Note: the PDK is modified. The flow below ran on ASAP7 with modified .lib files, in which the cells' delays, pin capacitances and power were randomly rescaled. The results are therefore not those of the original ASAP7. The other PDK files (.lef, .gds, wire RC) are unchanged.

### src/rtl/leds_racer_input_hub_pkg.sv
// Shared definitions for the LEDs racer button front-end: player limits,
// board colour-to-index mapping and width helpers used by the hub and its channels.
package leds_racer_input_hub_pkg;

  // Largest number of button channels the hub supports.
  localparam int MAX_PLAYERS = 16;

  // Board colour of each player index.
  localparam int GREEN  = 0;
  localparam int RED    = 1;
  localparam int BLUE   = 2;
  localparam int YELLOW = 3;

  // Width of a player index; a single-player build still carries one bit.
  function automatic int id_width(input int n);
    return (n <= 1) ? 1 : $clog2(n);
  endfunction

  // Width of a down/up counter that must hold the value n; n==0 still needs one bit.
  function automatic int cnt_width(input int n);
    return (n < 1) ? 1 : $clog2(n + 1);
  endfunction

endpackage

### src/rtl/leds_racer_input_hub_if.sv
// Bundle between the board buttons / racer core and the input hub.
// The master side drives buttons and game controls; the slave side is the hub.
interface leds_racer_input_hub_if #(
  parameter int NUM_PLAYERS = 4
) ();

  localparam int ID_W = leds_racer_input_hub_pkg::id_width(NUM_PLAYERS);

  logic [NUM_PLAYERS-1:0] btn_in;
  logic                   clear;
  logic                   ready_en;
  logic                   race_armed;
  logic [NUM_PLAYERS-1:0] btn_level;
  logic [NUM_PLAYERS-1:0] btn_press;
  logic [NUM_PLAYERS-1:0] ready;
  logic                   all_ready;
  logic                   first_valid;
  logic [ID_W-1:0]        first_id;

  modport master (
    output btn_in, clear, ready_en, race_armed,
    input  btn_level, btn_press, ready, all_ready, first_valid, first_id
  );

  modport slave (
    input  btn_in, clear, ready_en, race_armed,
    output btn_level, btn_press, ready, all_ready, first_valid, first_id
  );

endinterface

### src/rtl/leds_racer_debounce_ch.sv
// One button channel: two-flop synchroniser, stable-time debounce,
// one-cycle press pulse on an accepted rising edge, and an optional
// lockout that drops rapid re-taps for a fixed number of cycles.
module leds_racer_debounce_ch
  import leds_racer_input_hub_pkg::*;
#(
  parameter int DEBOUNCE_CLK_CNT = 65536,
  parameter int LOCKOUT_CLK_CNT  = 0
) (
  input  logic clk,
  input  logic reset,
  input  logic btn_in,
  output logic btn_level,
  output logic btn_press
);

  localparam int CNT_W  = cnt_width(DEBOUNCE_CLK_CNT);
  localparam int LOCK_W = cnt_width(LOCKOUT_CLK_CNT);

  localparam logic [CNT_W-1:0]  CNT_LAST  = CNT_W'(DEBOUNCE_CLK_CNT - 1);
  localparam logic [LOCK_W-1:0] LOCK_LOAD = LOCK_W'(LOCKOUT_CLK_CNT);

  logic              sync_p0;
  logic              sync_p1;
  logic [CNT_W-1:0]  deb_cnt;
  logic              level_q;
  logic              press_q;
  logic [LOCK_W-1:0] lock_cnt;
  logic              raw_press;
  logic              press_ok;

  // The debounced level is about to rise on this edge.
  assign raw_press = sync_p1 & ~level_q & (deb_cnt == CNT_LAST);
  // A press is emitted only when the channel is not inside a lockout window.
  assign press_ok  = raw_press & (lock_cnt == '0);

  // Stage p0/p1: bring the asynchronous button into the clock domain.
  always_ff @(posedge clk) begin
    if (reset) begin
      sync_p0 <= 1'b0;
      sync_p1 <= 1'b0;
    end else begin
      sync_p0 <= btn_in;
      sync_p1 <= sync_p0;
    end
  end

  // Accept a new level only after it has differed from the current one for DEBOUNCE_CLK_CNT cycles.
  always_ff @(posedge clk) begin
    if (reset) begin
      deb_cnt <= '0;
      level_q <= 1'b0;
    end else if (sync_p1 == level_q) begin
      deb_cnt <= '0;
    end else if (deb_cnt == CNT_LAST) begin
      level_q <= sync_p1;
      deb_cnt <= '0;
    end else begin
      deb_cnt <= deb_cnt + CNT_W'(1);
    end
  end

  // Press pulse plus lockout timer; a dropped press never re-arms the timer.
  always_ff @(posedge clk) begin
    if (reset) begin
      press_q  <= 1'b0;
      lock_cnt <= '0;
    end else begin
      press_q <= press_ok;
      if (press_ok) begin
        lock_cnt <= LOCK_LOAD;
      end else if (lock_cnt != '0) begin
        lock_cnt <= lock_cnt - LOCK_W'(1);
      end
    end
  end

  assign btn_level = level_q;
  assign btn_press = press_q;

endmodule

### src/rtl/leds_racer_input_hub.sv
// N-player button front-end for the LEDs racer. Each button runs through its
// own debounce channel; the hub then keeps the game-level latches: per-player
// ready flags, the all-ready flag and the first-press winner (lowest index wins ties).
module leds_racer_input_hub
  import leds_racer_input_hub_pkg::*;
#(
  parameter int NUM_PLAYERS      = 4,
  parameter int DEBOUNCE_CLK_CNT = 65536,
  parameter int LOCKOUT_CLK_CNT  = 0
) (
  input logic                  clk,
  input logic                  reset,
  leds_racer_input_hub_if.slave hub
);

  localparam int ID_W = id_width(NUM_PLAYERS);

  if (NUM_PLAYERS < 1 || NUM_PLAYERS > MAX_PLAYERS) begin : g_bad_players
    $error("leds_racer_input_hub: NUM_PLAYERS out of range");
  end
  if (DEBOUNCE_CLK_CNT < 1) begin : g_bad_debounce
    $error("leds_racer_input_hub: DEBOUNCE_CLK_CNT must be at least 1");
  end

  logic [NUM_PLAYERS-1:0] level_w;
  logic [NUM_PLAYERS-1:0] press_w;
  logic [NUM_PLAYERS-1:0] ready_q;
  logic                   all_ready_q;
  logic                   first_valid_q;
  logic [ID_W-1:0]        first_id_q;

  // Lowest set index of a press vector; used to break winner ties.
  function automatic logic [ID_W-1:0] lowest_idx(input logic [NUM_PLAYERS-1:0] v);
    logic [ID_W-1:0] idx;
    idx = '0;
    for (int i = NUM_PLAYERS - 1; i >= 0; i--) begin
      if (v[i]) idx = ID_W'(i);
    end
    return idx;
  endfunction

  for (genvar g = 0; g < NUM_PLAYERS; g++) begin : g_ch
    leds_racer_debounce_ch #(
      .DEBOUNCE_CLK_CNT (DEBOUNCE_CLK_CNT),
      .LOCKOUT_CLK_CNT  (LOCKOUT_CLK_CNT)
    ) u_ch (
      .clk       (clk),
      .reset     (reset),
      .btn_in    (hub.btn_in[g]),
      .btn_level (level_w[g]),
      .btn_press (press_w[g])
    );
  end

  // Ready flags set on a press while enabled; clear wins over a same-cycle press.
  always_ff @(posedge clk) begin
    if (reset) begin
      ready_q     <= '0;
      all_ready_q <= 1'b0;
    end else begin
      if (hub.clear) begin
        ready_q <= '0;
      end else if (hub.ready_en) begin
        ready_q <= ready_q | press_w;
      end
      all_ready_q <= &ready_q;
    end
  end

  // Capture the first press while the race is armed; later presses wait for clear.
  always_ff @(posedge clk) begin
    if (reset) begin
      first_valid_q <= 1'b0;
      first_id_q    <= '0;
    end else if (hub.clear) begin
      first_valid_q <= 1'b0;
      first_id_q    <= '0;
    end else if (hub.race_armed && !first_valid_q && (|press_w)) begin
      first_valid_q <= 1'b1;
      first_id_q    <= lowest_idx(press_w);
    end
  end

  assign hub.btn_level   = level_w;
  assign hub.btn_press   = press_w;
  assign hub.ready       = ready_q;
  assign hub.all_ready   = all_ready_q;
  assign hub.first_valid = first_valid_q;
  assign hub.first_id    = first_id_q;

endmodule

### src/flat_wrapper.sv
// flat-port wrapper written by rule: the top's interface ports become plain ports
module leds_racer_input_hub_flat import leds_racer_input_hub_pkg::*;
#(
  parameter int NUM_PLAYERS      = 4,
  parameter int DEBOUNCE_CLK_CNT = 65536,
  parameter int LOCKOUT_CLK_CNT  = 0
)
  (clk, reset, hub_btn_in, hub_clear, hub_ready_en, hub_race_armed, hub_btn_level, hub_btn_press, hub_ready, hub_all_ready, hub_first_valid, hub_first_id);
  leds_racer_input_hub_if #(.NUM_PLAYERS(NUM_PLAYERS)) hub_i ();
  input logic clk;
  input logic reset;
  input wire logic [$bits(hub_i.btn_in)-1:0] hub_btn_in;
  input wire logic [$bits(hub_i.clear)-1:0] hub_clear;
  input wire logic [$bits(hub_i.ready_en)-1:0] hub_ready_en;
  input wire logic [$bits(hub_i.race_armed)-1:0] hub_race_armed;
  output wire logic [$bits(hub_i.btn_level)-1:0] hub_btn_level;
  output wire logic [$bits(hub_i.btn_press)-1:0] hub_btn_press;
  output wire logic [$bits(hub_i.ready)-1:0] hub_ready;
  output wire logic [$bits(hub_i.all_ready)-1:0] hub_all_ready;
  output wire logic [$bits(hub_i.first_valid)-1:0] hub_first_valid;
  output wire logic [$bits(hub_i.first_id)-1:0] hub_first_id;
  assign hub_i.btn_in = hub_btn_in;
  assign hub_i.clear = hub_clear;
  assign hub_i.ready_en = hub_ready_en;
  assign hub_i.race_armed = hub_race_armed;
  assign hub_btn_level = hub_i.btn_level;
  assign hub_btn_press = hub_i.btn_press;
  assign hub_ready = hub_i.ready;
  assign hub_all_ready = hub_i.all_ready;
  assign hub_first_valid = hub_i.first_valid;
  assign hub_first_id = hub_i.first_id;
  leds_racer_input_hub #(.NUM_PLAYERS(NUM_PLAYERS), .DEBOUNCE_CLK_CNT(DEBOUNCE_CLK_CNT), .LOCKOUT_CLK_CNT(LOCKOUT_CLK_CNT)) u_core (.clk(clk), .reset(reset), .hub(hub_i));
endmodule
### config.mk
export PLATFORM = asap7
export DESIGN_NAME = leds_racer_input_hub_flat
export DESIGN_NICKNAME = d
export VERILOG_FILES = /design/src/rtl/leds_racer_input_hub_pkg.sv /design/src/rtl/leds_racer_input_hub_if.sv /design/src/rtl/leds_racer_debounce_ch.sv /design/src/rtl/leds_racer_input_hub.sv /design/src/flat_wrapper.sv
export SDC_FILE = /design/constraint.sdc
export NUM_CORES = 1
export LEC_CHECK = 0
export BUFFER_PORTS_ARGS = -buffer_cell BUFx2_ASAP7_75t_R
export CAP_MARGIN = 10
export CORE_MARGIN = 1.2
export CORE_UTILIZATION = 55
export CORNER = TC
export DETAILED_ROUTE_END_ITERATION = 12
export PLACE_DENSITY_LB_ADDON = 0.08
export SYNTH_ARGS = -nofsm -noshare
export SYNTH_HDL_FRONTEND = slang
export SYNTH_HIERARCHICAL = 1
export SYNTH_MINIMUM_KEEP_SIZE = 0
export SYNTH_SLANG_ARGS = --single-unit
export TC_NLDM_LIB_FILES = /design/modified/asap7sc7p5t_AO_RVT_TT_nldm_211120.lib /design/modified/asap7sc7p5t_INVBUF_RVT_TT_nldm_220122.lib /design/modified/asap7sc7p5t_OA_RVT_TT_nldm_211120.lib /design/modified/asap7sc7p5t_SIMPLE_RVT_TT_nldm_211120.lib /design/modified/asap7sc7p5t_SEQ_RVT_TT_nldm_220123.lib
### constraint.sdc
# times in ps, capacitances in fF
create_clock -name clk -period 175 [get_ports clk]
set_input_delay 8.75 -clock clk [delete_from_list [all_inputs] [get_ports clk]]
set_output_delay 8.75 -clock clk [all_outputs]
set_load 0.5 [all_outputs]
### asap7_excerpts/config.mk
# Excerpt of asap7/config.mk
# The design's config.mk overrides what is set with ?=.
export DONT_USE_CELLS          = *x1p*_ASAP7* *xp*_ASAP7*
export DONT_USE_CELLS          += SDF* ICG*
export IO_PLACER_H             ?= M4
export IO_PLACER_V             ?= M5
export MIN_ROUTING_LAYER       ?= M2
export MIN_CLK_ROUTING_LAYER   ?= M4
export MAX_ROUTING_LAYER       ?= M7
### asap7_excerpts/tech.lef
# Excerpt of asap7/lef/asap7_tech_1x_201209.lef
LAYER M1
  TYPE ROUTING ;
  DIRECTION VERTICAL ;
  PITCH 0.036 ;
  WIDTH 0.018 ;
END M1
LAYER M2
  TYPE ROUTING ;
  DIRECTION HORIZONTAL ;
  WIDTH 0.018 ;
  PITCH 0.045 0.036 ;
END M2
LAYER M3
  TYPE ROUTING ;
  DIRECTION VERTICAL ;
  PITCH 0.036 ;
  WIDTH 0.018 ;
END M3
LAYER M4
  TYPE ROUTING ;
  DIRECTION HORIZONTAL ;
  PITCH 0.048 ;
  WIDTH 0.024 ;
END M4
LAYER M5
  TYPE ROUTING ;
  DIRECTION VERTICAL ;
  PITCH 0.048 ;
  WIDTH 0.024 ;
END M5
LAYER M6
  TYPE ROUTING ;
  DIRECTION HORIZONTAL ;
  PITCH 0.064 ;
  WIDTH 0.032 ;
END M6
LAYER M7
  TYPE ROUTING ;
  DIRECTION VERTICAL ;
  PITCH 0.064 ;
  WIDTH 0.032 ;
  TYPE ROUTING ;
  DIRECTION VERTICAL ;
END M7
# Excerpt of asap7/lef/asap7sc7p5t_28_R_1x_220121a.lef
SITE asap7sc7p5t
  CLASS CORE ;
  SIZE 0.054 BY 0.270 ;
END asap7sc7p5t
### asap7_excerpts/setRC.tcl
# Excerpt of asap7/setRC.tcl
# kohm/um and fF/um, for estimates until the routed wires are extracted.
set_layer_rc -layer M2 -resistance 4.62311E-02 -capacitance 1.84542E-01
set_layer_rc -layer M3 -resistance 3.63251E-02 -capacitance 1.53955E-01
set_layer_rc -layer M4 -resistance 2.03083E-02 -capacitance 1.89434E-01
set_layer_rc -layer M5 -resistance 1.93005E-02 -capacitance 1.71593E-01
set_layer_rc -layer M6 -resistance 1.18619E-02 -capacitance 1.76146E-01
set_layer_rc -layer M7 -resistance 1.25311E-02 -capacitance 1.47030E-01
set_wire_rc -signal -resistance 3.23151E-02 -capacitance 1.73323E-01
set_wire_rc -clock -resistance 5.13971E-02 -capacitance 1.44549E-01
### asap7_excerpts/modified/cells.lib
/* modified .lib (not the original values) */
/* Excerpt of the modified library that the flow read. Cells: for some kinds of gate, the type with
   the most total area after synthesis. Some cells of the worst setup path after layout are
   included. Delay tables are given for some arcs of that path, cut to the rows and columns near its
   slews and loads. The other tables are samples, cut to their first index points. All files have
   the units and conditions of the first. Other cells, attributes and tables are omitted. */
/* /design/modified/asap7sc7p5t_AO_RVT_TT_nldm_211120.lib (modified) */
library (asap7sc7p5t_AO_RVT_TT_nldm_211120) {
  delay_model : table_lookup;
  capacitive_load_unit (1,ff);
  leakage_power_unit : "1pW";
  time_unit : "1ps";
  voltage_unit : "1V";
  nom_voltage : 0.7;
  lu_table_template (delay_template_7x7_x1) {
    variable_1 : input_net_transition;
    variable_2 : total_output_net_capacitance;
  }
  cell (AO21x1_ASAP7_75t_R) {
    area : 0.08748;
    leakage_power () {
      value : 60.6665;
    }
    pin (Y) {
      direction : output;
      function : "(A1 * A2) + (B)";
      timing () {
        related_pin : "A1";
        timing_sense : positive_unate;
        timing_type : combinational;
        cell_rise (delay_template_7x7_x1) {
          index_1 ("5, 10, 20");
          index_2 ("0.72, 1.44");
          values ( \
            "16.8285, 20.1315", \
            "17.9467, 21.2481", \
            "20.0007, 23.3056" \
          );
        }
      }
    }
    pin (A1) {
      direction : input;
      capacitance : 0.505983;
    }
    pin (A2) {
      direction : input;
      capacitance : 0.518718;
    }
    pin (B) {
      direction : input;
      capacitance : 0.519371;
    }
  }
}
/* /design/modified/asap7sc7p5t_INVBUF_RVT_TT_nldm_220122.lib (modified) */
library (asap7sc7p5t_INVBUF_RVT_TT_nldm_211120) {
  lu_table_template (delay_template_7x7_x1) {
    variable_1 : input_net_transition;
    variable_2 : total_output_net_capacitance;
  }
  cell (BUFx6f_ASAP7_75t_R) {
    area : 0.1458;
    leakage_power () {
      value : 294.676;
    }
    pin (Y) {
      direction : output;
      function : "A";
      timing () {
        related_pin : "A";
        timing_sense : positive_unate;
        timing_type : combinational;
        cell_rise (delay_template_7x7_x1) {
          index_1 ("5, 10, 20");
          index_2 ("2.88, 5.76");
          values ( \
            "13.22, 15.3994", \
            "14.7779, 16.9528", \
            "17.753, 19.919" \
          );
        }
      }
    }
    pin (A) {
      direction : input;
      capacitance : 1.0465;
    }
  }
  cell (INVx1_ASAP7_75t_R) {
    area : 0.04374;
    leakage_power () {
      value : 23.0215;
    }
    pin (Y) {
      direction : output;
      function : "!A";
      timing () {
        related_pin : "A";
        timing_sense : negative_unate;
        timing_type : combinational;
        cell_rise (delay_template_7x7_x1) {
          index_1 ("5, 10, 20");
          index_2 ("0.72, 1.44");
          values ( \
            "4.62779, 6.59364", \
            "5.82857, 7.78265", \
            "7.76744, 10.23" \
          );
        }
      }
    }
    pin (A) {
      direction : input;
      capacitance : 0.731515;
    }
  }
}
/* /design/modified/asap7sc7p5t_OA_RVT_TT_nldm_211120.lib (modified) */
library (asap7sc7p5t_OA_RVT_TT_nldm_211120) {
  lu_table_template (delay_template_7x7_x1) {
    variable_1 : input_net_transition;
    variable_2 : total_output_net_capacitance;
  }
  cell (OAI21x1_ASAP7_75t_R) {
    area : 0.11664;
    leakage_power () {
      value : 93.857;
    }
    pin (Y) {
      direction : output;
      function : "(!A1 * !A2) + (!B)";
      timing () {
        related_pin : "A1";
        timing_sense : negative_unate;
        timing_type : combinational;
        cell_rise (delay_template_7x7_x1) {
          index_1 ("5, 10, 20");
          index_2 ("0.72, 1.44, 2.88");
          values ( \
            "7.64538, 9.75424, 13.9395", \
            "8.76796, 10.898, 15.1097", \
            "11.0964, 13.337, 17.5634" \
          );
        }
      }
    }
    pin (A1) {
      direction : input;
      capacitance : 1.1124;
    }
    pin (A2) {
      direction : input;
      capacitance : 0.952497;
    }
    pin (B) {
      direction : input;
      capacitance : 1.25069;
    }
  }
}
/* /design/modified/asap7sc7p5t_SIMPLE_RVT_TT_nldm_211120.lib (modified) */
library (asap7sc7p5t_SIMPLE_RVT_TT_nldm_211120) {
  lu_table_template (delay_template_7x7_x1) {
    variable_1 : input_net_transition;
    variable_2 : total_output_net_capacitance;
  }
  power_lut_template (power_template_7x7_x1) {
    variable_1 : input_transition_time;
    variable_2 : total_output_net_capacitance;
  }
  cell (AND3x1_ASAP7_75t_R) {
    area : 0.08748;
    leakage_power () {
      value : 88.6688;
    }
    pin (Y) {
      direction : output;
      function : "(A * B * C)";
      internal_power () {
        related_pin : "C";
        rise_power (power_template_7x7_x1) {
          index_1 ("5, 10");
          index_2 ("0.72, 1.44");
          values ( \
            "0.155763, 0.162557", \
            "0.150641, 0.157124" \
          );
        }
      }
    }
    pin (A) {
      direction : input;
      capacitance : 0.501292;
    }
    pin (B) {
      direction : input;
      capacitance : 0.470063;
    }
    pin (C) {
      direction : input;
      capacitance : 0.469446;
    }
  }
  cell (AND5x2_ASAP7_75t_R) {
    area : 0.2916;
    pin (Y) {
      direction : output;
      function : "(A * B * C * D * E)";
      timing () {
        related_pin : "A";
        timing_sense : positive_unate;
        timing_type : combinational;
        cell_rise (delay_template_7x7_x1) {
          index_1 ("10, 20, 40");
          index_2 ("5.76, 11.52");
          values ( \
            "51.1076, 67.1179", \
            "54.2066, 70.2143", \
            "60.5656, 76.5742" \
          );
        }
      }
    }
    pin (A) {
      direction : input;
      capacitance : 0.847803;
    }
    pin (B) {
      direction : input;
      capacitance : 0.806625;
    }
    pin (C) {
      direction : input;
      capacitance : 0.831145;
    }
    pin (D) {
      direction : input;
      capacitance : 0.805475;
    }
    pin (E) {
      direction : input;
      capacitance : 0.794694;
    }
  }
  cell (NAND2x1_ASAP7_75t_R) {
    area : 0.08748;
    leakage_power () {
      value : 73.9008;
    }
    pin (Y) {
      direction : output;
      function : "(!A) + (!B)";
      timing () {
        related_pin : "A";
        timing_sense : negative_unate;
        timing_type : combinational;
        cell_rise (delay_template_7x7_x1) {
          index_1 ("5, 10, 20");
          index_2 ("0.72, 1.44, 2.88");
          values ( \
            "7.67905, 9.87256, 14.1509", \
            "8.94845, 11.214, 15.478", \
            "11.6555, 13.8783, 18.1952" \
          );
        }
      }
    }
    pin (A) {
      direction : input;
      capacitance : 0.970379;
    }
    pin (B) {
      direction : input;
      capacitance : 0.970524;
    }
  }
  cell (NOR2x1_ASAP7_75t_R) {
    area : 0.08748;
    leakage_power () {
      value : 50.8789;
    }
    pin (Y) {
      direction : output;
      function : "(!A * !B)";
      timing () {
        related_pin : "B";
        timing_sense : negative_unate;
        timing_type : combinational;
        cell_rise (delay_template_7x7_x1) {
          index_1 ("20, 40");
          index_2 ("1.44, 2.88");
          values ( \
            "17.566, 24.0015", \
            "22.6594, 30.9253" \
          );
        }
      }
    }
    pin (A) {
      direction : input;
      capacitance : 1.04141;
    }
    pin (B) {
      direction : input;
      capacitance : 1.05787;
    }
  }
  cell (OR3x1_ASAP7_75t_R) {
    area : 0.08748;
    leakage_power () {
      value : 56.3083;
    }
    pin (Y) {
      direction : output;
      function : "(A) + (B) + (C)";
      timing () {
        related_pin : "A";
        timing_sense : positive_unate;
        timing_type : combinational;
        cell_fall (delay_template_7x7_x1) {
          index_1 ("20, 40");
          index_2 ("2.88, 5.76");
          values ( \
            "27.4097, 34.6261", \
            "31.3417, 38.5386" \
          );
        }
      }
    }
    pin (A) {
      direction : input;
      capacitance : 0.65066;
    }
    pin (B) {
      direction : input;
      capacitance : 0.608368;
    }
    pin (C) {
      direction : input;
      capacitance : 0.608683;
    }
  }
  cell (OR4x2_ASAP7_75t_R) {
    area : 0.11664;
    pin (Y) {
      direction : output;
      function : "(A) + (B) + (C) + (D)";
      timing () {
        related_pin : "C";
        timing_sense : positive_unate;
        timing_type : combinational;
        cell_fall (delay_template_7x7_x1) {
          index_1 ("10, 20, 40");
          index_2 ("1.44, 2.88, 5.76");
          values ( \
            "32.0923, 35.3923, 40.5694", \
            "33.4928, 36.7834, 41.9782", \
            "36.1857, 39.4793, 44.6617" \
          );
        }
      }
    }
    pin (A) {
      direction : input;
      capacitance : 0.653677;
    }
    pin (B) {
      direction : input;
      capacitance : 0.606735;
    }
    pin (C) {
      direction : input;
      capacitance : 0.603156;
    }
    pin (D) {
      direction : input;
      capacitance : 0.622312;
    }
  }
  cell (TIELOx1_ASAP7_75t_R) {
    area : 0.04374;
    leakage_power () {
      value : 1.04302;
    }
    pin (L) {
      direction : output;
      function : "0";
    }
  }
  cell (XOR2x2_ASAP7_75t_R) {
    area : 0.16038;
    leakage_power () {
      value : 162.721;
    }
    pin (Y) {
      direction : output;
      function : "(A * !B) + (!A * B)";
      timing () {
        related_pin : "A";
        timing_sense : positive_unate;
        timing_type : combinational;
        when : "!B";
        cell_rise (delay_template_7x7_x1) {
          index_1 ("5, 10");
          index_2 ("1.44, 2.88");
          values ( \
            "18.8138, 22.0046", \
            "19.7991, 22.9876" \
          );
        }
      }
      internal_power () {
        related_pin : "B";
        when : "!A";
        rise_power (power_template_7x7_x1) {
          index_1 ("5, 10");
          index_2 ("1.44, 2.88");
          values ( \
            "0.299069, 0.308422", \
            "0.294837, 0.304706" \
          );
        }
      }
    }
    pin (A) {
      direction : input;
      capacitance : 1.11421;
    }
    pin (B) {
      direction : input;
      capacitance : 1.17616;
    }
  }
}
/* /design/modified/asap7sc7p5t_SEQ_RVT_TT_nldm_220123.lib (modified) */
library (asap7sc7p5t_SEQ_RVT_TT_nldm_220123) {
  lu_table_template (delay_template_7x7) {
    variable_1 : input_net_transition;
    variable_2 : total_output_net_capacitance;
  }
  power_lut_template (passive_power_template_7x1) {
    variable_1 : input_transition_time;
  }
  cell (DFFHQNx1_ASAP7_75t_R) {
    area : 0.2916;
    leakage_power () {
      value : 107.976;
    }
    pin (QN) {
      direction : output;
      function : "IQN";
      timing () {
        related_pin : "CLK";
        timing_sense : non_unate;
        timing_type : rising_edge;
        cell_fall (delay_template_7x7) {
          index_1 ("20, 40");
          index_2 ("1.44, 2.88, 5.76");
          values ( \
            "36.722, 42.2098, 50.4135", \
            "40.4375, 45.9242, 54.1292" \
          );
        }
      }
    }
    pin (CLK) {
      direction : input;
      capacitance : 0.498473;
      internal_power () {
        when : "(!D * !QN)";
        fall_power (passive_power_template_7x1) {
          index_1 ("5, 10");
          values ( \
            "0.826325, 0.821383" \
          );
        }
      }
    }
    pin (D) {
      direction : input;
      capacitance : 0.586763;
    }
    ff (IQN,IQNN) {
      clocked_on : "CLK";
      next_state : "!D";
    }
  }
}
# results with the modified .lib
# Word-level counts from Yosys, hierarchy flattened
# Index checks and enable logic that the tools add are counted.
# classes
n_addsub,8
n_eq_ne,8
muxes,4
bitwise_logic,25
reduce_logical,18
# ops
cell,n
$add A17 B1 Y17 const B,4
$eq A17 B16 Y1 const B,4
$reduce_or A3 Y1,8
$and A1 B1 Y1,12
$not A1 Y1,12
$mux W2,4
$reduce_and A2 Y1,4
$eq A1 B1 Y1,4
$or A4 B4 Y4,1
$reduce_and A4 Y1,1
$reduce_or A4 Y1,1
$sub A1 B1 Y1 const B,4
$logic_and A1 B1 Y1,2
$reduce_or A2 Y1,1
$logic_not A1 Y1,1
# word_totals
regBits,96
inputBits,9
output_inout_bits,16
word_cells,91

# Longest topological paths before layout
# logic_depth
word_depth,5
mapped_depth,6
mapped_depth_nobuf,4

# Modules after synthesis
# Netlist, hierarchy kept.
# by_module_without_submodules
module,n_inst,cells_per_inst,area_each_um2
leds_racer_debounce_ch,4,88,13.443
leds_racer_input_hub,1,42,5.001

# Worst setup path after synthesis
# OpenSTA, ideal clock, no wires.
# synth_path
path_kind,register to register
from,register u_core.g_ch[0].u_ch.deb_cnt[4]
to,register u_core.g_ch[0].u_ch.press_q
setup_time_ps,13.9
arrival_ps,176.0
required_ps,161.1
path_slack_ps,-14.9
path_stages_with_launch,5
path_buffers,0
period_less_slack_ps,189.9
cell_sequence,DFFHQNx1 > OR4x2 > OR3x1 > NOR2x1 > AND5x2
# synth_via
elab_chain_cells,3
# synth_lines
item,line,rtl
from (decl),leds_racer_debounce_ch.sv:25,logic [CNT_W-1:0] deb_cnt;
from (signal assigned),leds_racer_debounce_ch.sv:59,deb_cnt <= deb_cnt + CNT_W'(1);
$eq A17 B16 Y1,leds_racer_debounce_ch.sv:33,assign raw_press = sync_p1 & ~level_q & (deb_cnt == CNT_LAST);
$and A1 B1 Y1,leds_racer_debounce_ch.sv:33,
$and A1 B1 Y1,leds_racer_debounce_ch.sv:35,assign press_ok = raw_press & (lock_cnt == '0);
to (signal assigned),leds_racer_debounce_ch.sv:69,press_q <= press_ok;
to (decl),leds_racer_debounce_ch.sv:27,logic press_q;
# Every way passes these cells.
# A chain may end at the register's enable or synchronous reset.

# Final worst setup path
# layout_path
from,register u_core.g_ch[2].u_ch.deb_cnt[3]
to,register u_core.g_ch[2].u_ch.press_q
# layout_via
elab_chain_cells,3
# layout_lines
item,line
from (decl),leds_racer_debounce_ch.sv:25
from (signal assigned),leds_racer_debounce_ch.sv:59
$eq A17 B16 Y1,leds_racer_debounce_ch.sv:33
$and A1 B1 Y1,leds_racer_debounce_ch.sv:33
$and A1 B1 Y1,leds_racer_debounce_ch.sv:35
to (signal assigned),leds_racer_debounce_ch.sv:69
to (decl),leds_racer_debounce_ch.sv:27
# Every way passes these cells.

# Cells and area after synthesis, for the excerpt's cell types
# synth_cells_by_type
cell,n,total_area_um2
DFFHQNx1,96,27.994
XOR2x2,20,3.208
AND3x1,36,3.149
OR3x1,36,3.149
OAI21x1,21,2.449
NAND2x1,25,2.187
BUFx6f,12,1.750
INVx1,32,1.400
AND5x2,4,1.166
NOR2x1,8,0.700
AO21x1,6,0.525
OR4x2,4,0.467
TIELOx1,4,0.175
other types (10),90,10.454
all cells,394,58.772

# Worst setup path after layout, arc by arc
# Loads are pin plus wire capacitance. Wire resistance can move a delay away from a plain table lookup.
# layout_launch
path_kind,register to register
launch_clock_arrival_ps,57.9
# layout_path_arcs
cell,arc,edge_in_out,wire_delay_in_ps,input_transition_ps,fanout,output_load_fF,cell_delay_ps,out_arrival_ps
DFFHQNx1,CLK->QN,rise->fall,0.0,38.5,2,1.54,40.5,98.4
OR4x2,C->Y,fall->fall,0.2,17.1,6,5.73,40.9,139.4
OR3x1,A->Y,fall->fall,1.3,24.1,4,3.14,28.8,169.5
NOR2x1,B->Y,fall->rise,0.2,20.2,2,1.59,18.2,188.0
AND5x2,A->Y,rise->rise,0.1,22.7,1,0.70,41.0,229.1
# layout_path_end
arrival_ps,229.2
required_ps,223.1
path_slack_ps,-6.1

# results with the modified .lib
==> run_results.csv <==
group,metric,value,unit
outcome,status,"finished, violations left",
outcome,violations,"negative setup slack",
layout,fin_nets,547,
power_and_ir_drop,power_frac_comb,0.030,
timing,post-route-period-util,1.03,
power_and_ir_drop,switchingPower,0.229,mW
floorplanning,fp.dieW,12.7,um
timing,timing.final.ws_setup,-6.10,ps
critical_path,ff2ff_path_depth,4,
cts,cts_max_level,3,
layout,antenna_cells,0,
timing,post-route-min-period,181,ps
critical_path,crit_path_max_fanout,6,
job,drv_cap,0,
routing,postRouteAntennaNets,0,
floorplanning,initial_core_util,0.573,
grt,grt_pass1_vias,3844,
logic_synthesis,synth.avg_cell_area,0.149,um^2
timing,tns,-44.0,ps
logic_synthesis,yosysWarningCount,37,
routing,wl_per_cell,1.50,um
floorplanning,placementRows,37,
timing,rsz0062_at_grt,"true",
floorplanning,io_pins,25,
power_and_ir_drop,switching_share,0.169,
routing,dr_total_vias,3902,
placed_design,port_buffers,24,
power_and_ir_drop,powerDensity,18400,nW/um^2
routing,drtPass1Iterations,3,
cts,clkTransAtPathRegs,41,ps
logic_synthesis,synthCells,394,
floorplanning,core_area,102,um^2
layout,ff_latch_area,28.0,um^2
critical_path,r2r-end,"u_core/g_ch[2].u_ch/btn_press",
floorplanning,dieArea,162,um^2
grt,grt_usage,0.0723,
critical_path,ff2ff_setup_slack,-6,ps
cts,clockBufferDepth,2,
critical_path,crit_end,"u_core/g_ch[2].u_ch/btn_press",
routing,wl_m2,411,um
timing,hold_violations,0,
cts,clk_latency,60,ps
routing,vias_per_cell,6.33,
grt,grt_pass1_wl,1590,um
timing,tightest_slew,41.2,ps
layout,final_common_cell,"DFFHQNx1",
cts,cts.sinks,96,
cts,root_buffer,"BUFx2",
critical_path,critPathLaunch,"u_core/g_ch[2].u_ch/deb_cnt[3]",
placed_design,dp_hpwl,632,um
grt,grt_max_degree,15,
timing,finClkSkew,6.02,ps
power_and_ir_drop,p_int,1.13,mW
cts,cts_tree,"built",
critical_path,critPathKind,"flop to flop",
critical_path,reg2reg_from,"u_core/g_ch[2].u_ch/deb_cnt[3]",
power_and_ir_drop,vdd_drop_max,9.06,mV
power_and_ir_drop,seqPwrFrac,0.688,
routing,drt-initial-drc-count,73,
logic_synthesis,synthesis.area,58.8,um^2
routing,m4RoutedLength,42,um
layout,fin_util,0.717,
critical_path,cp.arrival,229,ps
logic_synthesis,synth_seq_cells,96,
logic_synthesis,ys_seq_area_frac,0.476,
routing,drcViolationCount,0,
layout,final_cell_mix,"96 x DFFHQNx1, 91 x BUFx3, 52 x BUFx2",
placed_design,place_congestion,0.538,
critical_path,required,223,ps
cts,cts_buffers,9,
floorplanning,die_height,12.7,um
grt,overflow,0,
timing,setup_viol,18,
layout,layout-drive-gt1-share,0.467,
layout,multi_input_area,27.9,um^2
power_and_ir_drop,p_leak,53.1,nW
power_and_ir_drop,clock_power_share,0.283,
critical_path,end_kind,"flop",
timing,max_freq,5520,MHz
layout,syn2layout_area_growth,25.0,%
routing,wl,924,um
critical_path,startpoint_type,"flop",
placed_design,place_area,68.1,um^2
logic_synthesis,synth_cell_types,23,
layout,final_area,73.5,um^2
timing,slew_viol_final,0,
worst_hold_path,min_path_type,"input pin to flop",
routing,dr_wl_m3,449,um
timing,maxSlewHeadroom,0.871,
layout,fillCellCount,533,
logic_synthesis,synthesis.nets,403,
## power groups by stage
| stage | sequential, mW | combinational (mW) | clock [mW] |
|---|---|---|---|
| after floorplan | 0.975 | 0.0241 | 0 |
| after global placement | 0.975 | 0.0319 | 0 |
| after detailed placement | 0.975 | 0.0322 | 0 |
| after CTS | 0.932 | 0.0405 | 0.390 |
| after global routing | 0.932 | 0.0424 | 0.407 |
| final | 0.932 | 0.0404 | 0.383 |
## worst max-delay path, stage by stage, from the launching register on
cell      delay (ps)
DFFHQNx1          40
OR4x2             41
OR3x1             29
NOR2x1            18
AND5x2            41
## flip-flops by register name, indices dropped and copies added (netlist names)
signal                      flops
u_core/g_ch.u_ch/deb_cnt       68
u_core/hub.first_valid          1
u_core/hub.first_id             2
u_core/g_ch.u_ch/btn_level      4
u_core/g_ch.u_ch/btn_press      4
u_core/hub.ready                4
u_core/g_ch.u_ch/sync_p1        4
u_core/g_ch.u_ch/sync_p0        4
u_core/hub.all_ready            1
u_core/g_ch.u_ch/lock_cnt       4
## routing by layer
metal  vias to the layer above  part of all wire  GRT usage
M7                           -                 0          0
M6                           0                 0          0
M5                           0             0.023     0.0265
M4                          18             0.045     0.0156
M3                         120              0.49      0.140
M2                        2125              0.44      0.171
M1                        1639                 -          -
## synth_stat cells
cell | count | share of area
AND2x2 | 13 | 0.019
AND2x4 | 21 | 0.052
AND3x1 | 36 | 0.054
AND3x2 | 4 | 0.0069
AND3x4 | 4 | 0.014
AND4x2 | 1 | 0.0020
AND5x2 | 4 | 0.020
AO21x1 | 6 | 0.0089
BUFx6f | 12 | 0.030
DFFHQNx1 | 96 | 0.48
INVx1 | 32 | 0.024
NAND2x1 | 25 | 0.037
NOR2x1 | 8 | 0.012
OA211x2 | 9 | 0.018
OA21x2 | 5 | 0.0087
OAI21x1 | 21 | 0.042
OR2x2 | 6 | 0.0089
OR3x1 | 36 | 0.054
OR4x1 | 22 | 0.038
OR4x2 | 4 | 0.0079
OR5x1 | 5 | 0.0099
TIELOx1 | 4 | 0.0030
XOR2x2 | 20 | 0.055
## worst min-delay path by stage
stage	end	slack [ps]	depth (start not counted)	from
after floorplan	u_core/g_ch[0].u_ch/sync_p1	8	1	reset
after global placement	u_core/g_ch[0].u_ch/sync_p1	36	1	u_core/g_ch[0].u_ch/sync_p0
after detailed placement	u_core/g_ch[0].u_ch/sync_p1	36	1	u_core/g_ch[0].u_ch/sync_p0
after CTS	u_core/hub.ready[3]	6	5	hub_clear
after global routing	u_core/hub.ready[1]	4	5	hub_clear
final	u_core/hub.ready[1]	9	4	hub_ready_en
## timing repair
item,CTS,global route
endpoints found under the hold margin,16,0
cloned,4,0
setup buffers,10,7
endpoints found under the setup margin,42,33
pin swaps,19,21
resized for setup,4,5
hold buffers,19,0
## layout make-up
class                   count  share of cell area
multi-input cells         254               0.380
well taps                  74              0.0294
repair buffers            141               0.165
tie cells                   4             0.00238
clock inverters             1            0.000794
inverters                  32              0.0190
clock buffers              14              0.0230
flip-flops and latches     96               0.381
## logic make-up after synthesis
kind of cell              Yosys count  share of synthesized area
AOI/OAI and AO/OA                  41                     0.0772
xor gates and xnor gates           20                     0.0546
buffers and inverters              44                     0.0536
DFF                                96                      0.476
other                               4                    0.00298
and+or+nand+nor                   189                      0.335
## through the flow
| stage | power, mW | hold slack (ps) | setup slack, ps | cells |
|---|---|---|---|---|
| after global placement | 1.01 | 35.8 | -2.00 | 561 |
| after detailed placement | 1.01 | 36.3 | -4.44 | 561 |
| after CTS | 1.36 | 5.56 | -6.31 | 609 |
| after floorplan | 0.999 | 8.23 | -13.7 | 394 |
| final | 1.36 | 8.89 | -6.10 | 616 |
| after global routing | 1.38 | 3.72 | -9.97 | 616 |
(Power assumes the default switching activity.)
